--- src/rtl/jtoutrun_subbus_arb.sv ---
// Main-CPU side arbiter for the OutRun sub bus: 68000-style BR/BGACK handshake,
// access forwarding, a hold window for back-to-back accesses and a grant timeout.
module jtoutrun_subbus_arb #(
  parameter int unsigned HOLD = 8,
  parameter int unsigned TMO  = 1024
) (
  input  logic        clk_i,
  input  logic        rst_i,
  input  logic        main_cs_i,
  input  logic [19:1] main_a_i,
  input  logic [1:0]  main_dsn_i,
  input  logic        main_rnw_i,
  input  logic [15:0] main_dout_i,
  output logic [15:0] main_din_o,
  output logic        main_ok_o,
  output logic        sub_br_o,
  input  logic        sub_bgackn_i,
  output logic        sub_cs_o,
  output logic [19:1] sub_a_o,
  output logic [1:0]  sub_dsn_o,
  output logic        sub_rnw_o,
  output logic [15:0] sub_dout_o,
  input  logic [15:0] sub_din_i,
  input  logic        sub_ok_i,
  output logic        err_o,
  output logic        busy_o
);

  localparam int unsigned TmoW  = (TMO > 1) ? $clog2(TMO) : 1;
  localparam int unsigned HoldW = $clog2(HOLD) + 1;
  localparam logic [TmoW-1:0]  TmoLast  = TmoW'(TMO - 1);
  localparam logic [HoldW-1:0] HoldLoad = HoldW'(HOLD - 1);

  typedef enum logic [2:0] {StIdle, StReq, StAccess, StDone, StHold, StErr} state_e;

  state_e           state_q;
  logic [TmoW-1:0]  tmo_cnt_q;
  logic [HoldW-1:0] hold_cnt_q;
  logic             sub_br_q, sub_cs_q, main_ok_q, err_q, busy_q;
  logic [15:0]      main_din_q;
  logic [19:1]      sub_a_q;
  logic [1:0]       sub_dsn_q;
  logic             sub_rnw_q;
  logic [15:0]      sub_dout_q;

  always_ff @(posedge clk_i) begin
    if (rst_i) begin
      state_q    <= StIdle;
      tmo_cnt_q  <= '0;
      hold_cnt_q <= '0;
      sub_br_q   <= 1'b0;
      sub_cs_q   <= 1'b0;
      main_ok_q  <= 1'b0;
      main_din_q <= '0;
      sub_a_q    <= '0;
      sub_dsn_q  <= 2'b11;
      sub_rnw_q  <= 1'b1;
      sub_dout_q <= '0;
      err_q      <= 1'b0;
      busy_q     <= 1'b0;
    end else begin
      unique case (state_q)
        StIdle: begin
          if (main_cs_i) begin
            state_q    <= StReq;
            sub_br_q   <= 1'b1;
            busy_q     <= 1'b1;
            tmo_cnt_q  <= '0;
            sub_a_q    <= main_a_i;
            sub_dsn_q  <= main_dsn_i;
            sub_rnw_q  <= main_rnw_i;
            sub_dout_q <= main_dout_i;
          end
        end
        StReq: begin
          if (tmo_cnt_q != TmoLast) tmo_cnt_q <= tmo_cnt_q + TmoW'(1);
          // A grant on the last counted cycle still wins over the timeout
          if (!sub_bgackn_i) begin
            state_q  <= StAccess;
            sub_cs_q <= 1'b1;
          end else if (tmo_cnt_q == TmoLast) begin
            state_q <= StErr;
          end
        end
        StAccess: begin
          if (sub_ok_i) begin
            state_q   <= StDone;
            main_ok_q <= 1'b1;
            sub_cs_q  <= 1'b0;
            if (sub_rnw_q) main_din_q <= sub_din_i;
          end else if (sub_bgackn_i) begin
            state_q   <= StReq;
            sub_cs_q  <= 1'b0;
            tmo_cnt_q <= '0;
          end
        end
        StDone: begin
          if (!main_cs_i) begin
            state_q    <= StHold;
            main_ok_q  <= 1'b0;
            hold_cnt_q <= HoldLoad;
          end
        end
        StHold: begin
          if (main_cs_i) begin
            sub_a_q    <= main_a_i;
            sub_dsn_q  <= main_dsn_i;
            sub_rnw_q  <= main_rnw_i;
            sub_dout_q <= main_dout_i;
            if (!sub_bgackn_i) begin
              state_q  <= StAccess;
              sub_cs_q <= 1'b1;
            end else begin
              state_q   <= StReq;
              tmo_cnt_q <= '0;
            end
          end else if (hold_cnt_q == '0) begin
            state_q  <= StIdle;
            sub_br_q <= 1'b0;
            busy_q   <= 1'b0;
          end else begin
            hold_cnt_q <= hold_cnt_q - HoldW'(1);
          end
        end
        StErr: begin
          main_din_q <= 16'hFFFF;
          err_q      <= 1'b1;
          sub_br_q   <= 1'b0;
          if (main_cs_i) begin
            main_ok_q <= 1'b1;
          end else begin
            main_ok_q <= 1'b0;
            state_q   <= StIdle;
            busy_q    <= 1'b0;
          end
        end
        default: state_q <= StIdle;
      endcase
    end
  end

  assign main_din_o = main_din_q;
  assign main_ok_o  = main_ok_q;
  assign sub_br_o   = sub_br_q;
  assign sub_cs_o   = sub_cs_q;
  assign sub_a_o    = sub_a_q;
  assign sub_dsn_o  = sub_dsn_q;
  assign sub_rnw_o  = sub_rnw_q;
  assign sub_dout_o = sub_dout_q;
  assign err_o      = err_q;
  assign busy_o     = busy_q;

endmodule

--- config.mk ---
export PLATFORM = ihp-sg13g2
export DESIGN_NAME = jtoutrun_subbus_arb
export DESIGN_NICKNAME = d
export VERILOG_FILES = /design/src/rtl/jtoutrun_subbus_arb.sv
export SDC_FILE = /design/constraint.sdc
export NUM_CORES = 1
export LEC_CHECK = 0
export ABC_AREA = 1
export BUFFER_PORTS_ARGS = -buffer_cell sg13g2_buf_2
export CAP_MARGIN = 20
export CORE_ASPECT_RATIO = 1.4
export CORE_MARGIN = 20
export CORE_UTILIZATION = 35
export CTS_BUF_LIST = sg13g2_buf_16
export DETAILED_ROUTE_END_ITERATION = 16
export GPL_TIMING_DRIVEN = 0
export PLACE_DENSITY_LB_ADDON = 0.2
export SLEW_MARGIN = 25
export SYNTH_ARGS = -nofsm -noshare
export SYNTH_HDL_FRONTEND = slang
export SYNTH_SLANG_ARGS = --single-unit
--- constraint.sdc ---
create_clock -name clk_i -period 1.3 [get_ports clk_i]
set_input_delay 0.26 -clock clk_i [delete_from_list [all_inputs] [get_ports clk_i]]
set_output_delay 0.26 -clock clk_i [all_outputs]
set_load 0.01 [all_outputs]
-- Yosys cells after proc, flatten, opt, wreduce, memory -nomap -nowiden
Index checks and enable logic that the tools add are counted.
- flip-flop bits (word level): 76
- latch bits: 0
- bits in writable memories: 0
- ROM bits: 0
- input bits: 59
- output and inout bits: 59
- word-level logic and storage cells: 92
- memories: 0
- add/subtract/negate cells: 2
- multipliers: 0
- divide/modulo/power cells: 0
- $lt $le $gt $ge: 0
- eq/ne operators: 21
- shift-type cells: 0
- muxes and demuxes: 38
- bitwise logic cells: 0
- reduce and logical (&&, ||, !) cells: 18
- operators by type and width (kind ; count):
    $mux 10 ; 5
    $pmux 10 s4 ; 1
    $mux 16 ; 2
    $pmux 16 s2 ; 1
    $mux 3 ; 9
    $ne 2x2->1 const B ; 11
    $pmux 3 s6 ; 1
    $mux 4 ; 3
    $pmux 1 s3 ; 4
    $add 10x1->10 const B ; 1
    $eq 10x10->1 const B ; 1
    $mux 1 ; 10
    $ne 10x10->1 const B ; 1
    $reduce_and 5->1 ; 2
    $ne 3x3->1 const B ; 3
    $reduce_and 3->1 ; 3
    $reduce_bool 3->1 ; 3
    $pmux 4 s2 ; 1
    $reduce_and 4->1 ; 2
    $eq 3x2->1 const B ; 2
    $eq 3x3->1 const B ; 2
    $reduce_and 6->1 ; 1
    $logic_not 4->1 ; 1
    $reduce_bool 2->1 ; 2
    7 further kinds ; 7

-- Longest topological paths before layout
Gate-level depths: netlist (run 1).
- depth in word-level cells: 4
- gate-level depth with buffers: 11
- depth with buffers taken out: 11

-- Worst setup path before layout (run 1)
No wires, ideal clock.
- path type: register -> register
- from: reg tmo_cnt_q[1]
- to: reg tmo_cnt_q[9]
- setup time: 0.124 ns
- arrival: 1.016 ns
- required time: 1.176 ns
- setup slack: 0.159 ns
- stages on the path, launching flop included: 11
- buffers on the path: 0
- clock period less this slack: 1.141 ns
- path through: dfrbpq_1 -> nand2_2 -> nor3_2 -> nand3_1 -> nor3_2 -> nand3_1 -> nand2_2 -> nand2_2 -> nand2_2 -> nand2_1 -> a21oi_2
- longest elaborated chain between the ends: 3
- elaborated cells between the ends (all ways): 6
- classes of those cells: 1 x add/sub; 2 x eq/ne; 2 x mux; 1 x reduce/logical
- RTL lines (element ; RTL line ; source):
    start, declared ; 37 ; logic [TmoW-1:0] tmo_cnt_q;
    start signal, assigned ; 76 ; if (tmo_cnt_q != TmoLast) tmo_cnt_q <= tmo_cnt_q + TmoW'(1);
    $add 10x1->10 / $ne 10x10->1 (equally long branches) ; 76 ;
    $mux 10 / $ne 2x2->1 (equally long branches) ; n/a ;
    $pmux 10 s4 / $reduce_and 5->1 (equally long branches) ; n/a ;
Parallel ways exist; a longest one is shown, timed or not. The select of a mux whose other input is x is not followed.
A chain may end at the register's enable or synchronous reset.

-- Worst setup path in the final report (run 1)
Same ends and word-level chain as after synthesis.

==> impl_metrics.env, run 1 <==
export IMPL_wl_per_cell_um=22.3
export IMPL_fmax_mhz=821
export IMPL_grt_overflow_total=0
export IMPL_numCtsBuffers=17
export IMPL_fin_crit_ns=1.22
export IMPL_grt_max_degree=17
export IMPL_cts_sinks=76
export IMPL_clock_path_buffers=2
export IMPL_post_dp_cell_area_um2=8160
export IMPL_drive_gt1_share_pct=27.5
export IMPL_violations="fanout limit"
export IMPL_vdd_drop_max_mv=31.9
export IMPL_rsz0062_at_grt="true"
export IMPL_drc=0
export IMPL_seq_area_um2=3730
export IMPL_mostFrequentLayoutCells="buf_2 (122), a21oi_1 (93), tiehi (76)"
export IMPL_synthesis_area_um2=6390
export IMPL_wirelength_um=14700
export IMPL_maxCapViolCount=0
export IMPL_finalSetupViolations=0
export IMPL_clock_latency_ns=0.22
export IMPL_cp_max_fo=8
export IMPL_yosysWarningCount=1
export IMPL_multi_input_area_um2=2230
export IMPL_syn_inst=406
export IMPL_drv_fanout=1
export IMPL_period_share_pct=93.7
export IMPL_synth_ff_type="dfrbpq_1"
export IMPL_first_pass_iters=4
export IMPL_coreArea_um2=17600
export IMPL_drt_iter0_markers=122
export IMPL_n_fill_cell=1037
export IMPL_hold_slack_ns=0.251
export IMPL_worstPathArrival_ns=1.31
export IMPL_status="finished, violations left"
export IMPL_hold_viol=0
export IMPL_root_buffer="buf_16"
export IMPL_die_w_um=154
export IMPL_fp_dieArea_um2=30800
export IMPL_slew_headroom_pct=91.2
export IMPL_area_growth_syn_to_layout_pct=44.8
export IMPL_num_antenna_cells=0
export IMPL_nWellTaps=0
export IMPL_dpl_hpwl_um=11700
export IMPL_tightest_slew_ns=0.221
export IMPL_hold_class="input pin to register"
export IMPL_placementRows=41
export IMPL_gp_congestion=0.547
export IMPL_clk_pin_slew_ns=0.02
export IMPL_grt_util_all_layers_pct=6.60
export IMPL_initial_core_util_pct=36.2
export IMPL_report_final_slew_viol_count=0
export IMPL_endpoint_kind="register"
export IMPL_cts_tree="done"
export IMPL_synth_seq_cells=76
export IMPL_setup_slack_ns=0.0816
export IMPL_htree_levels=4
export IMPL_nets=719
export IMPL_port_buffer_count=117
export IMPL_vias=3303
export IMPL_final_cell_area_um2=9250
export IMPL_path_class="register to register"
export IMPL_die_y_um=200
export IMPL_leakage_nw=577
export IMPL_finClkSkew_ns=0.0126
export IMPL_cp_start_kind="register"
export IMPL_ys_types=22
export IMPL_antenna_found_initial=0
export IMPL_ant_nets=0
export IMPL_grt_pass1_vias=3410
export IMPL_final_common_cell="buf_2"
export IMPL_ys_seq_area_share_pct=58.3
export IMPL_drt_vias_per_instance=4.99
export IMPL_syn_avg_cell_area_um2=15.7
export IMPL_critical_path_required_ns=1.39
export IMPL_pin_count=118
export IMPL_grt_pass1_wl_um=22300
export IMPL_pre_cts_ws_ns=-0.240
export IMPL_p_per_area_nw_per_um2=906
==> state kept, by name, indices dropped and copies added, names as in the netlist <==
signal      count
busy_o          1
tmo_cnt_q      10
hold_cnt_q      4
sub_rnw_o       1
main_ok_o       1
sub_cs_o        1
err_o           1
sub_br_o        1
state_q         3
sub_dsn_o       2
main_din_o     16
sub_a_o        19
sub_dout_o     16
==> worst paths after layout <==
| check | slack [ns] | endpoint | cells after the start | startpoint |
|---|---|---|---|---|
| worst max-delay path | 0.08 | tmo_cnt_q[9] | 11 | tmo_cnt_q[1] |
| worst min register to register | 0.28 | hold_cnt_q[3] | 1 | hold_cnt_q[3] |
| worst max register to register | 0.08 | tmo_cnt_q[9] | 11 | tmo_cnt_q[1] |
| worst min-delay path | 0.25 | sub_a_o[15] | 3 | main_a_i[15] |
==> critical path: stages, from the launching register on <==
cell and delay [ns]:
dfrbpq_2 0.19, nand2_2 0.07, nor3_2 0.08, nand3_1 0.13
nor3_2 0.11, nand3_1 0.12, nand2_2 0.06, nand2_2 0.05
nand2_2 0.05, buf_8 0.10, nand2_1 0.06, a21oi_2 0.07
==> metrics by stage <==
stage               utilization [%]    TNS, ns  power (mW)  std cells
floorplan                         -          0        4.82        481
global placement               45.4     -0.423        5.45        598
detailed placement             46.3      -4.36        5.57        620
CTS                            51.8  -0.000103        8.36        658
global route                   52.5     -0.109        8.76        662
finish                         52.5          0        8.38        662
==> synthesized netlist by cell type, types with 2 or more instances <==
cell | n | share of area (%)
nand2_2 | 4 | 0.68
nor2_1 | 13 | 1.5
nand3_1 | 9 | 1.3
o21ai_1 | 44 | 6.2
dfrbpq_1 | 76 | 58
nand2b_1 | 6 | 0.85
a21oi_1 | 96 | 14
a221oi_1 | 4 | 0.91
nand2_1 | 46 | 5.2
nor3_1 | 6 | 0.85
nor2_2 | 3 | 0.51
nor3_2 | 2 | 0.51
inv_1 | 68 | 5.8
buf_1 | 20 | 2.3
a21o_1 | 2 | 0.40
==> report_power, final <==
part	switching (mW)	internal, mW
combinational	1.01	0.722
clock	0.769	1.89
sequential	0.167	3.83
total	1.94	6.44
==> cells by family after synthesis <==
| kind of cell | synth area share, % |
|---|---|
| AOI/OAI and AO/OA | 21.6 |
| and+or+nand+nor | 11.9 |
| buffers and inverters | 8.18 |
| DFF | 58.3 |
| other | 0.114 |
==> routing by layer <==
| metal | wire [µm] | GRT usage [%] | vias up | part of all wire (%) |
|---|---|---|---|---|
| Metal2 | 8520 | 17.7 | 1429 | 58 |
| Metal3 | 6050 | 9.68 | 43 | 41 |
| Metal4 | 172 | 0 | 0 | 1.2 |
| Metal5 | 0 | 0 | - | 0 |
| Metal1 | - | - | 1831 | - |
==> area by class of cell <==
class	count	area share, %
Clock buffer	17	8.33
Timing Repair Buffer	160	15.4
Inverter	69	4.20
Tie cell	76	5.96
Buffer	20	1.57
Clock inverter	4	0.235
Multi-Input combinational cell	240	24.1
Sequential cell	76	40.3
==> repair_timing <==
item / CTS / global route
cloned: 0 / 0
gates resized for setup: 15 / 27
endpoints found under the hold margin: 0 / 0
hold buffers: 0 / 0
endpoints found under the setup margin: 40 / 37
pin swaps: 10 / 11
setup buffers: 17 / 6
Note: power is estimated with default switching activity, not from simulation.
==> run 2: changes to the inputs <==
--- a/config.mk
+++ b/config.mk
@@ -10,11 +10,12 @@
 export CAP_MARGIN = 20
 export CORE_ASPECT_RATIO = 1.4
 export CORE_MARGIN = 20
-export CORE_UTILIZATION = 35
+export CORE_UTILIZATION = 52
 export CTS_BUF_LIST = sg13g2_buf_16
 export DETAILED_ROUTE_END_ITERATION = 16
 export GPL_TIMING_DRIVEN = 0
 export PLACE_DENSITY_LB_ADDON = 0.2
+export RECOVER_POWER = 50
 export SLEW_MARGIN = 25
 export SYNTH_ARGS = -nofsm -noshare
 export SYNTH_HDL_FRONTEND = slang
==> impl_metrics.env, run 2 (synthesis results as in run 1) <==
export IMPL_status="finished, violations left"
export IMPL_violations="fanout limit, setup timing"
export IMPL_fin_crit_ns=1.32
export IMPL_drive_gt1_share_pct=21.7
export IMPL_critical_path_required_ns=1.38
export IMPL_port_buffer_count=117
export IMPL_leakage_nw=215
export IMPL_maxCapViolCount=0
export IMPL_period_share_pct=102
export IMPL_slew_headroom_pct=87.8
export IMPL_rrSetupSlack_ns=-0.02
export IMPL_rsz0062_at_grt="true"
export IMPL_seq_area_um2=3730
export IMPL_cp_start_kind="register"
export IMPL_grt_pass1_wl_um=22800
export IMPL_fp_dieArea_um2=22900
export IMPL_hold_viol=0
export IMPL_vias=3474
export IMPL_placementRows=33
export IMPL_area_growth_syn_to_layout_pct=44.9
export IMPL_final_cell_area_um2=9260
export IMPL_drt_vias_per_instance=5.23
export IMPL_largest_register_ffs=19
export IMPL_grt_max_degree=17
export IMPL_hold_slack_ns=0.248
export IMPL_n_fill_cell=485
export IMPL_nets=721
export IMPL_first_pass_iters=4
export IMPL_gp_congestion=0.581
export IMPL_wl_per_cell_um=23.0
export IMPL_crit_start="state_q[0]"
export IMPL_grt_util_all_layers_pct=9.28
export IMPL_clock_path_buffers=2
export IMPL_wirelength_um=15300
export IMPL_multi_input_area_um2=2280
export IMPL_hold_depth=3
export IMPL_clock_latency_ns=0.22
export IMPL_die_w_um=134
export IMPL_pin_count=118
export IMPL_placed_cells=620
export IMPL_path_class="register to register"
export IMPL_root_buffer="buf_16"
export IMPL_clk_pin_slew_ns=0.02
export IMPL_hold_end="sub_dout_o[10]"
export IMPL_setup_slack_ns=-0.0206
export IMPL_worstPathArrival_ns=1.40
export IMPL_num_antenna_cells=0
export IMPL_antenna_found_initial=0
export IMPL_drv_fanout=1
export IMPL_finalSetupViolations=4
export IMPL_initial_core_util_pct=55.0
export IMPL_fin_total_pwr_mw=8.37
export IMPL_die_y_um=171
export IMPL_final_common_cell="buf_1"
export IMPL_ant_nets=0
export IMPL_hp_start="main_dout_i[10]"
export IMPL_cts_sinks=76
export IMPL_drt_iter0_markers=180
export IMPL_cts_tree="done"
export IMPL_ff2ff_path_depth=6
export IMPL_final_cells=664
export IMPL_post_dp_cell_area_um2=8160
export IMPL_reg2reg_from="state_q[0]"
export IMPL_cp_max_fo=6
export IMPL_mostFrequentLayoutCells="buf_1 (105), a21oi_1 (88), tiehi (76)"
export IMPL_vdd_drop_max_mv=7.89
export IMPL_coreArea_um2=11600
export IMPL_dpl_hpwl_um=11500
export IMPL_drc=0
export IMPL_p_per_area_nw_per_um2=905
export IMPL_htree_levels=4
export IMPL_endpoint_kind="register"
export IMPL_hold_class="input pin to register"
export IMPL_fmax_mhz=757
export IMPL_finClkSkew_ns=0.0118
export IMPL_grt_overflow_total=0
export IMPL_tightest_slew_ns=0.307
export IMPL_grt_pass1_vias=3460
export IMPL_nWellTaps=0
export IMPL_report_final_slew_viol_count=0
export IMPL_numCtsBuffers=17
export IMPL_r2r_end="hold_cnt_q[1]"
run 2: area by class of cell:
type	count	share of cell area [%]
Buffer	20	1.59
Clock buffer	17	8.33
Clock inverter	4	0.235
Inverter	69	4.14
Multi-Input combinational cell	240	24.6
Sequential cell	76	40.3
Tie cell	76	5.96
Timing Repair Buffer	162	14.9
run 2: through the flow:
stage	setup WS, ns	util, %	TNS [ns]
floorplan	0.159	-	0
global placement	-0.0195	68.8	-0.156
detailed placement	-0.229	70.2	-3.15
CTS	-0.0161	78.6	-0.0552
global route	-0.102	79.7	-1.79
finish	-0.0206	79.7	-0.0476
run 2: layer usage:
layer | GRT usage [%] | wire length (µm) | up-vias
Metal1 | - | - | 1831
Metal2 | 26.2 | 9070 | 1561
Metal3 | 12.4 | 5660 | 79
Metal4 | 0.418 | 513 | 3
Metal5 | 0 | 24 | -
run 2: worst max path at each step:
stage / to / cells past startpoint
6_report: hold_cnt_q[1] / 6
5_1_grt: tmo_cnt_q[0] / 11
4_1_cts: sub_a_o[16] / 8
3_5_place_dp: main_din_o[12] / 10
3_3_place_gp: main_din_o[9] / 8
2_1_floorplan: tmo_cnt_q[9] / 10
run 2: repair_timing:
action	4_1_cts	5_1_grt
pin swaps	10	13
resized for setup	10	50
setup buffers	20	7
endpoints found under the setup margin	27	57
hold buffers	0	0
run 2: power breakdown:
group / switching (mW) / internal (mW)
logic: 1.05 / 0.691
clock network: 0.751 / 1.89
registers: 0.167 / 3.83
run 2: critical path, stage by stage, from the launching register on:
cell and delay [ns]:
dfrbpq_1 0.23, inv_1 0.15, nor3_1 0.30, o21ai_1 0.18
buf_2 0.13, nor3_1 0.09, a221oi_1 0.11
==> run 3: changes to the inputs <==
--- a/config.mk
+++ b/config.mk
@@ -5,12 +5,12 @@
 export SDC_FILE = /design/constraint.sdc
 export NUM_CORES = 1
 export LEC_CHECK = 0
-export ABC_AREA = 1
+export ABC_AREA = 0
 export BUFFER_PORTS_ARGS = -buffer_cell sg13g2_buf_2
 export CAP_MARGIN = 20
 export CORE_ASPECT_RATIO = 1.4
 export CORE_MARGIN = 20
-export CORE_UTILIZATION = 52
+export CORE_UTILIZATION = 53
 export CTS_BUF_LIST = sg13g2_buf_16
 export DETAILED_ROUTE_END_ITERATION = 16
 export GPL_TIMING_DRIVEN = 0
==> impl_metrics.env, run 3 <==
export IMPL_status="finished, violations left"
export IMPL_violations="fanout limit"
export IMPL_wl_metal3_um=5690
export IMPL_fp_dieArea_um2=23600
export IMPL_crit_start="state_q[2]"
export IMPL_antenna_found_initial=0
export IMPL_syn_avg_cell_area_um2=16.4
export IMPL_p_per_area_nw_per_um2=692
export IMPL_wl_metal2_um=9010
export IMPL_finClkSkew_ns=0.00876
export IMPL_drv_fanout=1
export IMPL_htree_levels=4
export IMPL_path_class="register to register"
export IMPL_slew_headroom_pct=89.4
export IMPL_nWellTaps=0
export IMPL_period_share_pct=93.7
export IMPL_nets=713
export IMPL_yosysWarningCount=1
export IMPL_dr_wl_metal4_um=441
export IMPL_cp_max_fo=8
export IMPL_cp_start_kind="register"
export IMPL_drive_gt1_share_pct=19.8
export IMPL_synthTopCellsByArea="dfrbpq_1 (55%), nand2_1 (9.3%), a21oi_1 (7.6%), nor3_1 (4.3%), nor2_1 (4.2%)"
export IMPL_mostFrequentLayoutCells="nand2_1 (86), buf_1 (83), dfrbpq_1 (76), tiehi (76), buf_2 (75)"
export IMPL_die_y_um=174
export IMPL_fin_crit_ns=1.22
export IMPL_coreArea_um2=12300
export IMPL_critical_path_required_ns=1.37
export IMPL_root_buffer="buf_16"
export IMPL_endpoint_kind="register"
export IMPL_numCtsBuffers=17
export IMPL_gp_congestion=0.566
export IMPL_drt_iter0_markers=272
export IMPL_initial_core_util_pct=55.4
export IMPL_hold_slack_ns=0.219
export IMPL_top_usage_layer="Metal2"
export IMPL_yosysTopAreaCell="dfrbpq_1"
export IMPL_grt_max_degree=17
export IMPL_synth_seq_cells=76
export IMPL_clock_path_buffers=2
export IMPL_hold_depth=3
export IMPL_maxCapViolCount=0
export IMPL_num_antenna_cells=0
export IMPL_grt_util_all_layers_pct=9.10
export IMPL_ant_nets=0
export IMPL_cts_tree="done"
export IMPL_use_metal4_pct=0.270
export IMPL_grt_metal2_usage_pct=25.3
export IMPL_die_w_um=136
export IMPL_placementRows=34
export IMPL_ys_seq_area_share_pct=54.8
export IMPL_hold_class="input pin to register"
export IMPL_syn_inst=415
export IMPL_hp_start="main_dout_i[12]"
export IMPL_grt_pass1_vias=3475
export IMPL_drc=0
export IMPL_synth_ff_type="dfrbpq_1"
export IMPL_area_growth_syn_to_layout_pct=38.0
export IMPL_utilization_pct=76.5
export IMPL_final_common_cell="nand2_1"
export IMPL_synth_top_area_share_pct=54.8
export IMPL_worstPathArrival_ns=1.29
export IMPL_port_buffer_count=116
export IMPL_largest_register_ffs=19
export IMPL_ctsHoldBuffers=0
export IMPL_wirelength_um=15200
export IMPL_ff2ff_path_depth=9
export IMPL_vias=3512
export IMPL_hold_viol=0
export IMPL_ys_types=34
export IMPL_grt_pass1_wl_um=23600
export IMPL_pre_cts_ws_ns=-0.221
export IMPL_grtUsagemetal3_pct=12.2
export IMPL_vdd_drop_max_mv=7.26
export IMPL_clk_pin_slew_ns=0.02
export IMPL_fmax_mhz=821
export IMPL_synth_most_common_cell="nand2_1"
export IMPL_clock_latency_ns=0.21
export IMPL_pin_count=118
export IMPL_synth_common_cells="nand2_1 (87), dfrbpq_1 (76), a21oi_1 (57), nor2_1 (39), nor3_1 (32)"
export IMPL_leakage_nw=236
export IMPL_first_pass_iters=4
export IMPL_rsz0062_at_grt="false"
export IMPL_drt_vias_per_instance=5.35
export IMPL_reg2reg_from="state_q[2]"
export IMPL_wl_per_cell_um=23.1
export IMPL_tightest_slew_ns=0.267
export IMPL_dpl_hpwl_um=12100
export IMPL_grt_overflow_total=0
export IMPL_report_final_slew_viol_count=0
export IMPL_setup_slack_ns=0.0825
export IMPL_finalSetupViolations=0
export IMPL_cts_sinks=76
export IMPL_synthesis_area_um2=6800
## run 3: report_power, final
part           switching [mW]  internal [mW]  total, mW
logic                   0.292          0.211      0.503
clock network           0.768           1.89       2.66
registers              0.0367           3.30       3.34
## run 3: path summary, 6_finish.rpt
| check | endpoint | slack [ns] |
|---|---|---|
| setup / recovery | main_din_o[14] | 0.08 |
| hold reg to reg | hold_cnt_q[3] | 0.29 |
| setup reg to reg | main_din_o[14] | 0.08 |
| hold / removal | sub_dout_o[12] | 0.22 |
## run 3: per-layer routing
layer   up-vias  share of wire [%]
Metal1     1862                  -
Metal2     1561                 59
Metal5        -              0.092
Metal3       87                 38
Metal4        2                2.9
## run 3: timing repair
| action | 4_1_cts | 5_1_grt |
|---|---|---|
| setup buffers | 0 | 2 |
| endpoints found under the setup margin | 50 | 53 |
| pin swaps | 0 | 8 |
| cloned | 0 | 0 |
| resized for setup | 11 | 15 |
| endpoints found under the hold margin | 0 | 0 |
## run 3: cells by family after synthesis
logic type / count (synthesis) / share of synthesized area [%]
XOR/XNOR: 1 / 0.213
buffers and inverters: 39 / 6.06
AND/OR/NAND/NOR: 214 / 27.2
other: 1 / 0.107
flip-flops: 76 / 54.8
AO/OA/AOI/OAI: 84 / 11.7
## run 3: per-stage QoR
step                TNS (ns)  cells  cell area, µm²  power [mW]
detailed placement     -5.03    633            8590        3.86
CTS                        0    654            9410        6.54
finish                     0    656            9390        6.50
global placement           0    606            8400        3.82
floorplan                  0    490            7340        3.63
global route               0    656            9390        6.69
## run 3: cell type report
cell class / count / area (µm²)
Sequential cell: 76 / 3720
Fill cell: 590 / 2890
Timing Repair Buffer: 145 / 1230
Inverter: 11 / 72.6
Multi-Input combinational cell: 299 / 2670
Buffer: 28 / 348
Clock inverter: 4 / 21.8
Clock buffer: 17 / 771
Tie cell: 76 / 552
## run 3: critical path, stage by stage (launching register included)
cell and delay, ns:
dfrbpq_1 0.21, buf_8 0.09, buf_4 0.11, inv_4 0.05, nor3_2 0.13, buf_8 0.13
buf_8 0.07, buf_2 0.11, nor3_1 0.06, nor3_1 0.11
